$ cat config.mk
export PLATFORM = ihp-sg13g2
export DESIGN_NAME = input_conditioner
export DESIGN_NICKNAME = d
export VERILOG_FILES = /design/src/rtl/input_conditioner.sv
export SDC_FILE = /design/constraint.sdc
export NUM_CORES = 1
export LEC_CHECK = 0
export ABC_AREA = 1
export BUFFER_PORTS_ARGS = -buffer_cell sg13g2_buf_4
export CELL_PAD_IN_SITES_DETAIL_PLACEMENT = 0
export CELL_PAD_IN_SITES_GLOBAL_PLACEMENT = 1
export CORE_AREA = 20 20 114 117
export CTS_CLUSTER_DIAMETER = 120
export DETAILED_ROUTE_END_ITERATION = 8
export DIE_AREA = 0 0 134 137
export GPL_TIMING_DRIVEN = 0
export PLACE_DENSITY = 0.88
export SYNTH_ARGS = -nofsm -noshare
export SYNTH_HDL_FRONTEND = slang
export SYNTH_SLANG_ARGS = --single-unit
$ cat constraint.sdc
create_clock -name clk -period 1.8 [get_ports clk]
set_input_delay 0.18 -clock clk [delete_from_list [all_inputs] [get_ports clk]]
set_output_delay 0.18 -clock clk [all_outputs]
set_load 0.02 [all_outputs]
$ cat src/rtl/input_conditioner.sv
// input_conditioner: front-end conditioning for the rotary CLK/DT contacts
// and the push button. Each channel is brought into the clk domain with a
// 2-flop synchroniser, then debounced by a stability counter that only lets
// clean_out follow the synchronised level after STABLE_CYCLES consecutive
// differing samples. Registered single-cycle rise/fall strobes accompany
// every clean_out change.
//
// Optional build macro: INPUT_CONDITIONER_GLITCH_CNT_EN
//   defined   -> glitch_count counts cycles in which at least one channel
//                abandoned a debounce in progress (saturating at 255).
//   undefined -> glitch_count is tied to 8'h00 and no counter exists.
//
// Interface timing: there is no valid/ready handshake. Every output is a
// free-running registered level or one-cycle strobe; consumers sample it
// on every clk edge.
module input_conditioner #(
    parameter int                  CHANNELS      = 3,
    parameter int                  STABLE_CYCLES = 5000,
    parameter int                  CNT_W         = 13,
    parameter logic [CHANNELS-1:0] RESET_LEVEL   = 3'b011
) (
    input  logic                clk,
    input  logic                res_n,
    input  logic [CHANNELS-1:0] raw_in,
    output logic [CHANNELS-1:0] clean_out,
    output logic [CHANNELS-1:0] rise_pulse,
    output logic [CHANNELS-1:0] fall_pulse,
    output logic [7:0]          glitch_count
);

    // Final count value: the sample that reaches it commits the new level.
    localparam logic [CNT_W-1:0] CNT_LAST = CNT_W'(STABLE_CYCLES - 1);

    logic [CHANNELS-1:0] r_s1;
    logic [CHANNELS-1:0] r_s2;
    logic [CHANNELS-1:0] r_clean;
    logic [CHANNELS-1:0] r_rise;
    logic [CHANNELS-1:0] r_fall;
    logic [CNT_W-1:0]    r_cnt [CHANNELS];

    // Two-flop synchroniser; idles at the contacts' resting levels in reset.
    always_ff @(posedge clk or negedge res_n) begin
        if (!res_n) begin
            r_s1 <= RESET_LEVEL;
            r_s2 <= RESET_LEVEL;
        end else begin
            r_s1 <= raw_in;
            r_s2 <= r_s1;
        end
    end

    // Per-channel stability counter: any agreeing sample restarts the count,
    // the STABLE_CYCLES-th consecutive differing sample commits the new level.
    always_ff @(posedge clk or negedge res_n) begin
        if (!res_n) begin
            r_clean <= RESET_LEVEL;
            r_rise  <= '0;
            r_fall  <= '0;
            for (int i = 0; i < CHANNELS; i++) begin
                r_cnt[i] <= '0;
            end
        end else begin
            for (int i = 0; i < CHANNELS; i++) begin
                r_rise[i] <= 1'b0;
                r_fall[i] <= 1'b0;
                if (r_s2[i] == r_clean[i]) begin
                    r_cnt[i] <= '0;
                end else if (r_cnt[i] == CNT_LAST) begin
                    r_clean[i] <= r_s2[i];
                    r_cnt[i]   <= '0;
                    r_rise[i]  <= r_s2[i];
                    r_fall[i]  <= ~r_s2[i];
                end else begin
                    r_cnt[i] <= r_cnt[i] + 1'b1;
                end
            end
        end
    end

    assign clean_out  = r_clean;
    assign rise_pulse = r_rise;
    assign fall_pulse = r_fall;

`ifdef INPUT_CONDITIONER_GLITCH_CNT_EN
    logic [CHANNELS-1:0] w_abort;
    logic [7:0]          r_glitch;

    // A channel aborts when its sample agrees again while a count is pending.
    always_comb begin
        w_abort = '0;
        for (int i = 0; i < CHANNELS; i++) begin
            w_abort[i] = (r_cnt[i] != '0) && (r_s2[i] == r_clean[i]);
        end
    end

    // One increment per cycle with any abort, holding at 255.
    always_ff @(posedge clk or negedge res_n) begin
        if (!res_n) begin
            r_glitch <= 8'h00;
        end else if ((|w_abort) && (r_glitch != 8'hFF)) begin
            r_glitch <= r_glitch + 8'h01;
        end
    end

    assign glitch_count = r_glitch;
`else
    assign glitch_count = 8'h00;
`endif

endmodule

==> results.yml, run 1 <==
global_routing:
  globalRouteOverflowTotal: 0
  grt_pass1_wl_um: 9880
  grtUsageTotal_pct: 4.71
  antenna_found_initial: 0
  grt_pass1_vias: 1776
  grt_max_degree: 9
floorplanning:
  rows: 24
  dieArea_sq_mm: 0.0184
  start_util_pct: 50.5
  tapCellCount: 0
  pin_count: 22
  dieHeight_um: 137
  core_sq_mm: 0.00849
  die_w_um: 134
power:
  powerDensity_mw_per_mm2: 449
  static-leakage-power_nw: 256
  peakVddDrop_uv: 2430
cts:
  cts_root_buf: "buf_4"
  cts_made_buffers: 9
  htree_levels: 3
  cts_sinks: 54
  ctsResizeCount: 0
  postCtsSetupRepairBufs: 0
  clk_latency_ns: 0.24
  path_clk_slew_ns: 0.05
  cts_tree: "done"
  cts_hold_buf: 0
  cts.path.max_buffers: 2
timing:
  fin_ws_ns: 0.529
  worst_slew_pin_slew_ns: 0.357
  final.period_utilization_pct: 70.6
  hold_viol: 0
  finalSetupViolations: 0
  fmax_ghz: 0.787
  fin_setup_tns_ns: 0
  drv_fanout: 0
  fin_skew_ns: 0.00609
  grt_setup_unrepaired: "false"
  slew_violations: 0
  max_slew_margin_pct: 85.8
  layout_min_cycle_time_ns: 1.27
critical_path:
  cp.arrival_ns: 1.39
  critPathKind: "register to register"
  worst_ep_required_time_ns: 1.92
  path_buf_inv: 0
  crit_path_top_delay_cell: "nand4_1"
  cp_max_fo: 4
  slowest_delay_ns: 0.26
  crit_chain: "nand2_2 -> nor3_2 -> nand4_1 -> nor3_2 -> nand3_1 -> nand2_1 -> nand2_1 -> nor2b_1"
  cp-end-kind: "register"
  crit_path_start_kind: "register"
  cpLargestDelayFamily: "simple AND/OR/NAND/NOR gates"
yosys:
  synth_area_sq_mm: 0.00429
  synth_cell_types: 22
  ys.flop_type: "dfrbpq_1"
  ys_seq_area_share_pct: 61.7
  synth-seq-cells: 54
  yosys_warnings: 1
  syn-mean-instance-area_sq_um: 17.0
  netlist_instances: 252
job:
  max_cap_violations: 0
route:
  post_drt_wl_per_cell_um: 19.6
  drtPass1Iterations: 4
  ant_nets: 0
  wl_um: 5740
  drc: 0
  vias_per_cell: 5.55
  dr.first_iter.drc_count: 39
  vias: 1625
placed_design:
  portBuffers: 13
  place_hpwl_um: 4380
  post-place-ws_ns: 0.535
  placed_cell_area_sq_mm: 0.00460
  routabilityCongestion: 0.498
  dp.cells: 282
layout:
  nets: 298
  stdcell_count: 293
  drive_gt1_share_pct: 11.3
  fin_util_pct: 55.8
  n_antenna_cell: 0
  final_area_sq_mm: 0.00474
  syn_to_final_growth_pct: 10.6
worst_hold_path:
  hold_class: "primary input to register"
outcome:
  status: "complete, no violations"
-- through the flow --
| step | hold slack [ns] | total power, mW |
|---|---|---|
| 2_1_floorplan | 0.184 | 1.69 |
| 3_5_place_dp | 0.186 | 1.73 |
| 6_report | 0.0302 | 2.13 |
| 4_1_cts | 0.0213 | 2.14 |
| 3_3_place_gp | 0.184 | 1.72 |
| 5_1_grt | 0.00576 | 2.19 |
-- path summary, 6_finish.rpt --
kind	from	to	slack (ns)	cells past startpoint
setup / recovery	r_cnt[26]$_DFF_PN0_	r_cnt[38]$_DFF_PN0_	0.53	8
min in group asynchronous	res_n	r_cnt[2]$_DFF_PN0_	0.26	2
setup reg to reg	r_cnt[26]$_DFF_PN0_	r_cnt[38]$_DFF_PN0_	0.53	8
max in group asynchronous	res_n	r_cnt[1]$_DFF_PN0_	0.99	4
hold reg to reg	r_s1[1]$_DFF_PN1_	r_s2[1]$_DFF_PN1_	0.20	0
hold / removal	raw_in[2]	r_s1[2]$_DFF_PN0_	0.03	1
-- cell families after synthesis --
group | share of synthesized area (%)
XOR/XNOR | 1.02
buffers and inverters | 6.60
flip-flops | 61.7
AND/OR/NAND/NOR | 28.2
AO/OA/AOI/OAI | 2.33
other | 0.169
-- flip-flops by register name, summed over array words and instances, names as in the netlist --
signal,count
r_cnt,39
r_s2,3
fall_pulse,3
clean_out,3
r_s1,3
rise_pulse,3
-- metal layers --
layer   wire length (um)  vias up  GRT usage (%)
Metal2              3050      697           11.1
Metal1                 -      920              -
Metal3              2670        8           8.04
Metal5                 0        -              0
Metal4                26        0              0
-- power by group --
group / total, mW / switching [mW] / internal, mW
clock network: 0.427 / 0.240 / 0.187
logic: 0.0615 / 0.0421 / 0.0194
registers: 1.64 / 0.00892 / 1.63
total: 2.13 / 0.291 / 1.84
-- Yosys cell counts, types with 2 or more instances --
cell / count / area (sq um)
dfrbpq_1: 54 / 2650
nor2_1: 44 / 319
inv_1: 38 / 207
nor3_1: 27 / 245
nand2_1: 19 / 138
nor2b_1: 9 / 81.6
buf_1: 8 / 58.1
nand4_1: 7 / 76.2
nor4_1: 7 / 76.2
and2_1: 6 / 54.4
nor3_2: 6 / 98.0
o21ai_1: 6 / 54.4
a21oi_1: 5 / 45.4
and3_1: 3 / 38.1
nand2_2: 3 / 32.7
xnor2_1: 3 / 43.5
nand3_1: 2 / 18.1
-- layout by cell type (no fill, tap or decap), types with 2 or more instances in the layout --
master and n:
tielo 8, nor3_1 27, and2_1 6, xnor2_1 3, inv_1 40, nor2b_1 9, nand2_1 19, and3_1 3
nor4_1 7, buf_1 18, nand4_1 7, nor3_2 6, nand2_2 3, nor2_1 44, a21oi_1 5, buf_4 22
o21ai_1 6, dfrbpq_1 54, nand3_1 2
-- final cells by class --
type,instances,area [sq um]
Clock inverter,2,10.9
Buffer,8,58.1
Inverter,39,225
Tie cell,8,58.1
Fill cell,462,3750
Multi-Input combinational cell,150,1350
Timing Repair Buffer,23,261
Sequential cell,54,2650
Clock buffer,9,131
Note: power is estimated with default switching activity, not from simulation.
==> run 2: changes to the inputs <==
- ABC_AREA: 1 -> 0
- CORE_AREA: 20 20 114 117 -> 20 20 117 120
- DIE_AREA: 0 0 134 137 -> 0 0 137 140
- PLACE_DENSITY: 0.88 -> 0.84
- clock period: 1.8 -> 1.2 ns (I/O delays scaled with it)
==> run 2 against run 1 <==
Against the previous run: non-clock buffer count is 8 higher; synthesized cell count is 7.5% lower; via count is 1.5% lower; count of clock-buffer cells in the layout stayed put; register-to-register slack worse by 0.44 ns; final area is 3.6% higher.
==> results.yml, run 2 <==
outcome:
  status: "complete, no violations"
route:
  drtPass1Iterations: 4
  dr.first_iter.drc_count: 106
  post_drt_wl_per_cell_um: 21.0
  ant_nets: 0
  vias: 1601
  wl_metal4_um: 99
  drc: 0
  vias_per_cell: 5.74
  wl_um: 5870
  dr_wl_metal3_um: 2470
  metal2Wirelength_um: 3300
yosys:
  synth_area_sq_mm: 0.00439
  netlist_instances: 233
  synth.area.top_cells: "dfrbpq_1 60%, xnor2_1 8.3%, nor2_1 6.6%"
  synth-seq-cells: 54
  synth_cell_types: 25
  synth.largest_area_cell: "dfrbpq_1"
  ys.flop_type: "dfrbpq_1"
  ys_seq_area_share_pct: 60.2
  syn-mean-instance-area_sq_um: 18.9
  yosys.cell_count.top_type: "dfrbpq_1"
  yosys_warnings: 1
  synth_top_area_share_pct: 60.2
  yosys-top-cells-count: "54 x dfrbpq_1, 40 x nor2_1, 25 x xnor2_1, 19 x inv_1, 17 x nor3_1"
layout:
  drive_gt1_share_pct: 9.68
  fin_util_pct: 53.9
  n_fill_cell: 500
  largest_register_ffs: 39
  stdcell_count: 279
  final_common_cell: "dfrbpq_1"
  regMostFlops: "r_cnt"
  final_area_sq_mm: 0.00491
  syn_to_final_growth_pct: 11.8
  layout_common_cells: "54 x dfrbpq_1, 40 x nor2_1, 25 x xnor2_1"
  n_antenna_cell: 0
  nets: 284
cts:
  clk_latency_ns: 0.23
  htree_levels: 3
  cts.path.max_buffers: 2
  path_clk_slew_ns: 0.05
  cts_sinks: 54
  ctsResizeCount: 0
  cts_made_buffers: 9
  cts_root_buf: "buf_4"
  cts_tree: "done"
placed_design:
  placed_cell_area_sq_mm: 0.00471
  dp.cells: 264
  portBuffers: 13
  routabilityCongestion: 0.527
  post-place-ws_ns: 0.0761
  place_hpwl_um: 4270
power:
  p_int_mw: 2.77
  switchingPower_mw: 0.439
  static-leakage-power_nw: 282
  combinationalPowerShare_pct: 3.1
  peakVddDrop_uv: 5520
  powerDensity_mw_per_mm2: 654
  seqPwrFrac_pct: 77.0
  p_clk_share_pct: 19.9
  switching_share_pct: 13.7
  finalPower_mw: 3.21
timing:
  fmax_ghz: 0.898
  layout_min_cycle_time_ns: 1.11
  max_slew_margin_pct: 88.4
  fin_skew_ns: 0.00608
  drv_fanout: 0
  hold-worst-slack_ns: 0.199
  finalSetupViolations: 0
  hold_viol: 0
  slew_violations: 0
  final.period_utilization_pct: 92.8
  fin_ws_ns: 0.0859
  grt_setup_unrepaired: "false"
  fin_setup_tns_ns: 0
  worst_slew_pin_slew_ns: 0.291
critical_path:
  critPathKind: "register to register"
  crit_chain: "nand3_1 -> or4_1 -> o21ai_1 -> nor2_1"
  crit_path_start_kind: "register"
  regToRegSetupSlack_ns: 0.09
  worstSetupStartpoint: "r_cnt[20]$_DFF_PN0_"
  cp.arrival_ns: 1.22
  regToRegEndpoint: "r_cnt[25]$_DFF_PN0_"
  slowest_delay_ns: 0.26
  endpoint: "r_cnt[25]$_DFF_PN0_"
  crit_path_top_delay_cell: "o21ai_1"
  r2r-start: "r_cnt[20]$_DFF_PN0_"
  cp_max_fo: 5
  worst_ep_required_time_ns: 1.31
  rr_worst_depth: 4
  cp-end-kind: "register"
floorplanning:
  core_sq_mm: 0.00912
  pin_count: 22
  rows: 25
  dieHeight_um: 140
  die_w_um: 137
  tapCellCount: 0
  dieArea_sq_mm: 0.0192
  start_util_pct: 48.2
global_routing:
  grtUsageTotal_pct: 4.42
  antenna_found_initial: 0
  grt_max_degree: 9
  grt_pass1_vias: 1663
  grt_pass1_wl_um: 9550
  globalRouteOverflowTotal: 0
worst_hold_path:
  whs_path_depth: 0
  hold_class: "register to register"
job:
  max_cap_violations: 0
run 2: changes by cell type after synthesis, moves of 4 or more:
cell	before	now
nor3_1	27	17
xnor2_1	3	25
nor3_2	6	0
and2_1	6	0
nor2_1	44	40
nand2_1	19	10
xor2_1	0	12
inv_1	38	19
nor2b_1	9	0
nand3_1	2	9
run 2: worst min-delay path by stage:
stage                            from                  end
finish              r_s1[1]$_DFF_PN1_    r_s2[1]$_DFF_PN1_
global placement    r_s1[0]$_DFF_PN1_    r_s2[0]$_DFF_PN1_
CTS                 r_s1[1]$_DFF_PN1_    r_s2[1]$_DFF_PN1_
detailed placement  r_s1[1]$_DFF_PN1_    r_s2[1]$_DFF_PN1_
floorplan                   raw_in[2]    r_s1[2]$_DFF_PN0_
global route                    res_n  r_cnt[33]$_DFF_PN0_
run 2: metal layers:
layer	vias to the layer above	share of wire (%)	track usage [%]
Metal1	883	-	-
Metal2	689	56	11.3
Metal3	29	42	7.00
Metal4	0	1.7	0
Metal5	-	0	0
run 2: timing repair:
item	in CTS	in global routing
setup endpoints to repair	0	5
hold buffers	3	0
setup buffers	0	1
hold endpoints to repair	3	0
run 2: final cells by class:
cell class	count	area [sq um]	share of cell area, %
flip-flops and latches	54	2650	53.9
multi-input cells	148	1550	31.7
repair buffers	28	327	6.65
clock buffers	9	131	2.66
inverters	19	103	2.11
plain buffers	11	81.6	1.66
tie cells	8	58.1	1.18
clock inverters	2	10.9	0.222
run 2: power by group through the flow:
stage          clock network, mW  registers (mW)  logic [mW]
5_1_grt                    0.727            2.47       0.110
3_3_place_gp                   0            2.51      0.0812
3_5_place_dp                   0            2.51      0.0907
4_1_cts                    0.661            2.47      0.0972
2_1_floorplan                  0            2.50      0.0456
6_report                   0.640            2.47      0.0985
run 2: cell families after synthesis:
logic type                after synthesis  synth area share (%)
muxes                                   3                  1.24
and+or+nand+nor                       101                  20.4
DFF                                    54                  60.2
AOI/OAI and AO/OA                       7                  1.53
other                                   1                 0.165
buffers and inverters                  30                  4.21
xor gates and xnor gates               37                  12.2
run 2: critical path, delay by kind of cell (launching register included):
kind	cells	cell delay [ns]
flops	1	0.22
compound gates	1	0.26
simple gates	3	0.51
==> run 3: changes to the inputs <==
- SETUP_SLACK_MARGIN: not set -> 0.1
==> run 3 against run 2 <==
Against the previous run: via count increased by 3.0%; flip-flop and latch count unchanged; clock power about the same; count of clock-buffer cells in the layout unchanged; global-route usage about the same; utilization increased by 1.2 points; clock skew about the same; hold slack improved by 0.0014 ns; final area increased by 2.2%; non-clock buffer count increased by 11; combinational power about the same; largest power group unchanged.
==> results.yml, run 3 (synthesis results as in run 2) <==
floorplanning:
  core_sq_mm: 0.00912
  tapCellCount: 0
  rows: 25
  dieArea_sq_mm: 0.0192
  dieHeight_um: 140
  die_w_um: 137
  pin_count: 22
  start_util_pct: 48.2
global_routing:
  grt_max_degree: 9
  grtUsageTotal_pct: 4.44
  grt_pass1_wl_um: 9580
  grt_pass1_vias: 1670
  antenna_found_initial: 0
  globalRouteOverflowTotal: 0
cts:
  cts_sinks: 54
  path_clk_slew_ns: 0.05
  htree_levels: 3
  cts_tree: "done"
  cts_root_buf: "buf_4"
  cts_made_buffers: 9
  clk_latency_ns: 0.23
  cts.path.max_buffers: 2
timing:
  hold-worst-slack_ns: 0.200
  max_slew_margin_pct: 90.9
  grt_setup_unrepaired: "false"
  layout_min_cycle_time_ns: 1.06
  worst_slew_pin_slew_ns: 0.228
  finalSetupViolations: 0
  slew_violations: 0
  fmax_ghz: 0.947
  fin_skew_ns: 0.00640
  fin_setup_tns_ns: 0
  final.period_utilization_pct: 88.0
  drv_fanout: 0
  hold_viol: 0
power:
  powerDensity_mw_per_mm2: 641
  peakVddDrop_uv: 5520
  static-leakage-power_nw: 277
worst_hold_path:
  hold_class: "register to register"
layout:
  n_antenna_cell: 0
  final_common_cell: "dfrbpq_1"
  final_area_sq_mm: 0.00502
  stdcell_count: 290
  largest_register_ffs: 39
  fin_util_pct: 55.1
  layout_common_cells: "53 x dfrbpq_1, 40 x nor2_1, 29 x buf_1"
  drive_gt1_share_pct: 11.4
  syn_to_final_growth_pct: 14.3
  regMostFlops: "r_cnt"
  nets: 295
route:
  vias_per_cell: 5.69
  ant_nets: 0
  drc: 0
  wl_um: 5980
  drtPass1Iterations: 6
  vias: 1649
  dr.first_iter.drc_count: 120
  post_drt_wl_per_cell_um: 20.6
placed_design:
  portBuffers: 13
  dp.cells: 264
  place_hpwl_um: 4270
  routabilityCongestion: 0.527
  placed_cell_area_sq_mm: 0.00471
critical_path:
  cpLargestDelayFamily: "simple AND/OR/NAND/NOR gates"
  crit_path_start_kind: "register"
  slowest_delay_ns: 0.24
  cp_max_fo: 4
  crit_chain: "nand3_1 -> or4_1 -> or2_2 -> mux2_1"
  worst_ep_required_time_ns: 1.31
  cp.arrival_ns: 1.17
  path_buf_inv: 0
  critPathKind: "register to register"
  crit_path_top_delay_cell: "or4_1"
  cp-end-kind: "register"
outcome:
  status: "complete, no violations"
job:
  max_cap_violations: 0
-- run 3: timing repair --
action                                  4_1_cts  5_1_grt
endpoints found under the setup margin        5       13
setup buffers                                 2       10
hold buffers                                  3        0
hold endpoints to repair                      3        0
resized for setup                             0        4
pin swaps                                     1        6
-- run 3: cell type report --
class	count	area [sq um]
fill	496	4100
inverter	19	103
buffer	11	83.5
tie	8	58.1
sequential	54	2650
multi-input combinational	148	1580
clock inverter	2	10.9
timing repair buffer	39	410
clock buffer	9	131
-- run 3: worst reg2reg max path: cells and delay by family, from the launching register on --
kind             cells  stage delay (ns)
multiplexers         1             0.14
AND/OR/NAND/NOR      3             0.58
flip-flops           1             0.22
-- run 3: path summary, 6_finish.rpt --
| kind | to | startpoint | slack (ns) | depth (start not counted) |
|---|---|---|---|---|
| setup / recovery | clean_out[1]$_DFFE_PN1P_ | r_cnt[20]$_DFF_PN0_ | 0.14 | 4 |
| hold / removal | r_s2[1]$_DFF_PN1_ | r_s1[1]$_DFF_PN1_ | 0.20 | 0 |
| setup reg to reg | clean_out[1]$_DFFE_PN1P_ | r_cnt[20]$_DFF_PN0_ | 0.14 | 4 |
| hold reg to reg | r_s2[1]$_DFF_PN1_ | r_s1[1]$_DFF_PN1_ | 0.20 | 0 |
| max in group asynchronous | r_cnt[15]$_DFF_PN0_ | res_n | 0.45 | 4 |
| min in group asynchronous | r_cnt[33]$_DFF_PN0_ | res_n | 0.22 | 2 |
-- run 3: per-stage QoR --
stage	power [mW]	worst slack [ns]
after floorplan	2.55	0.267
after global placement	2.59	0.122
after detailed placement	2.60	0.0761
after CTS	3.23	0.103
after global routing	3.31	0.101
final	3.22	0.144
-- run 3: where the power goes --
part           switching (mW)  internal (mW)  total (mW)
sequential             0.0197           2.45        2.47
clock                   0.359          0.281       0.641
combinational          0.0613         0.0396       0.101
-- run 3: per-layer routing --
layer / up-vias / GRT usage, % / routed length (um)
Metal5: - / 0 / 23
Metal4: 2 / 0 / 117
Metal3: 31 / 7.00 / 2480
Metal2: 711 / 11.3 / 3360
Metal1: 905 / - / -
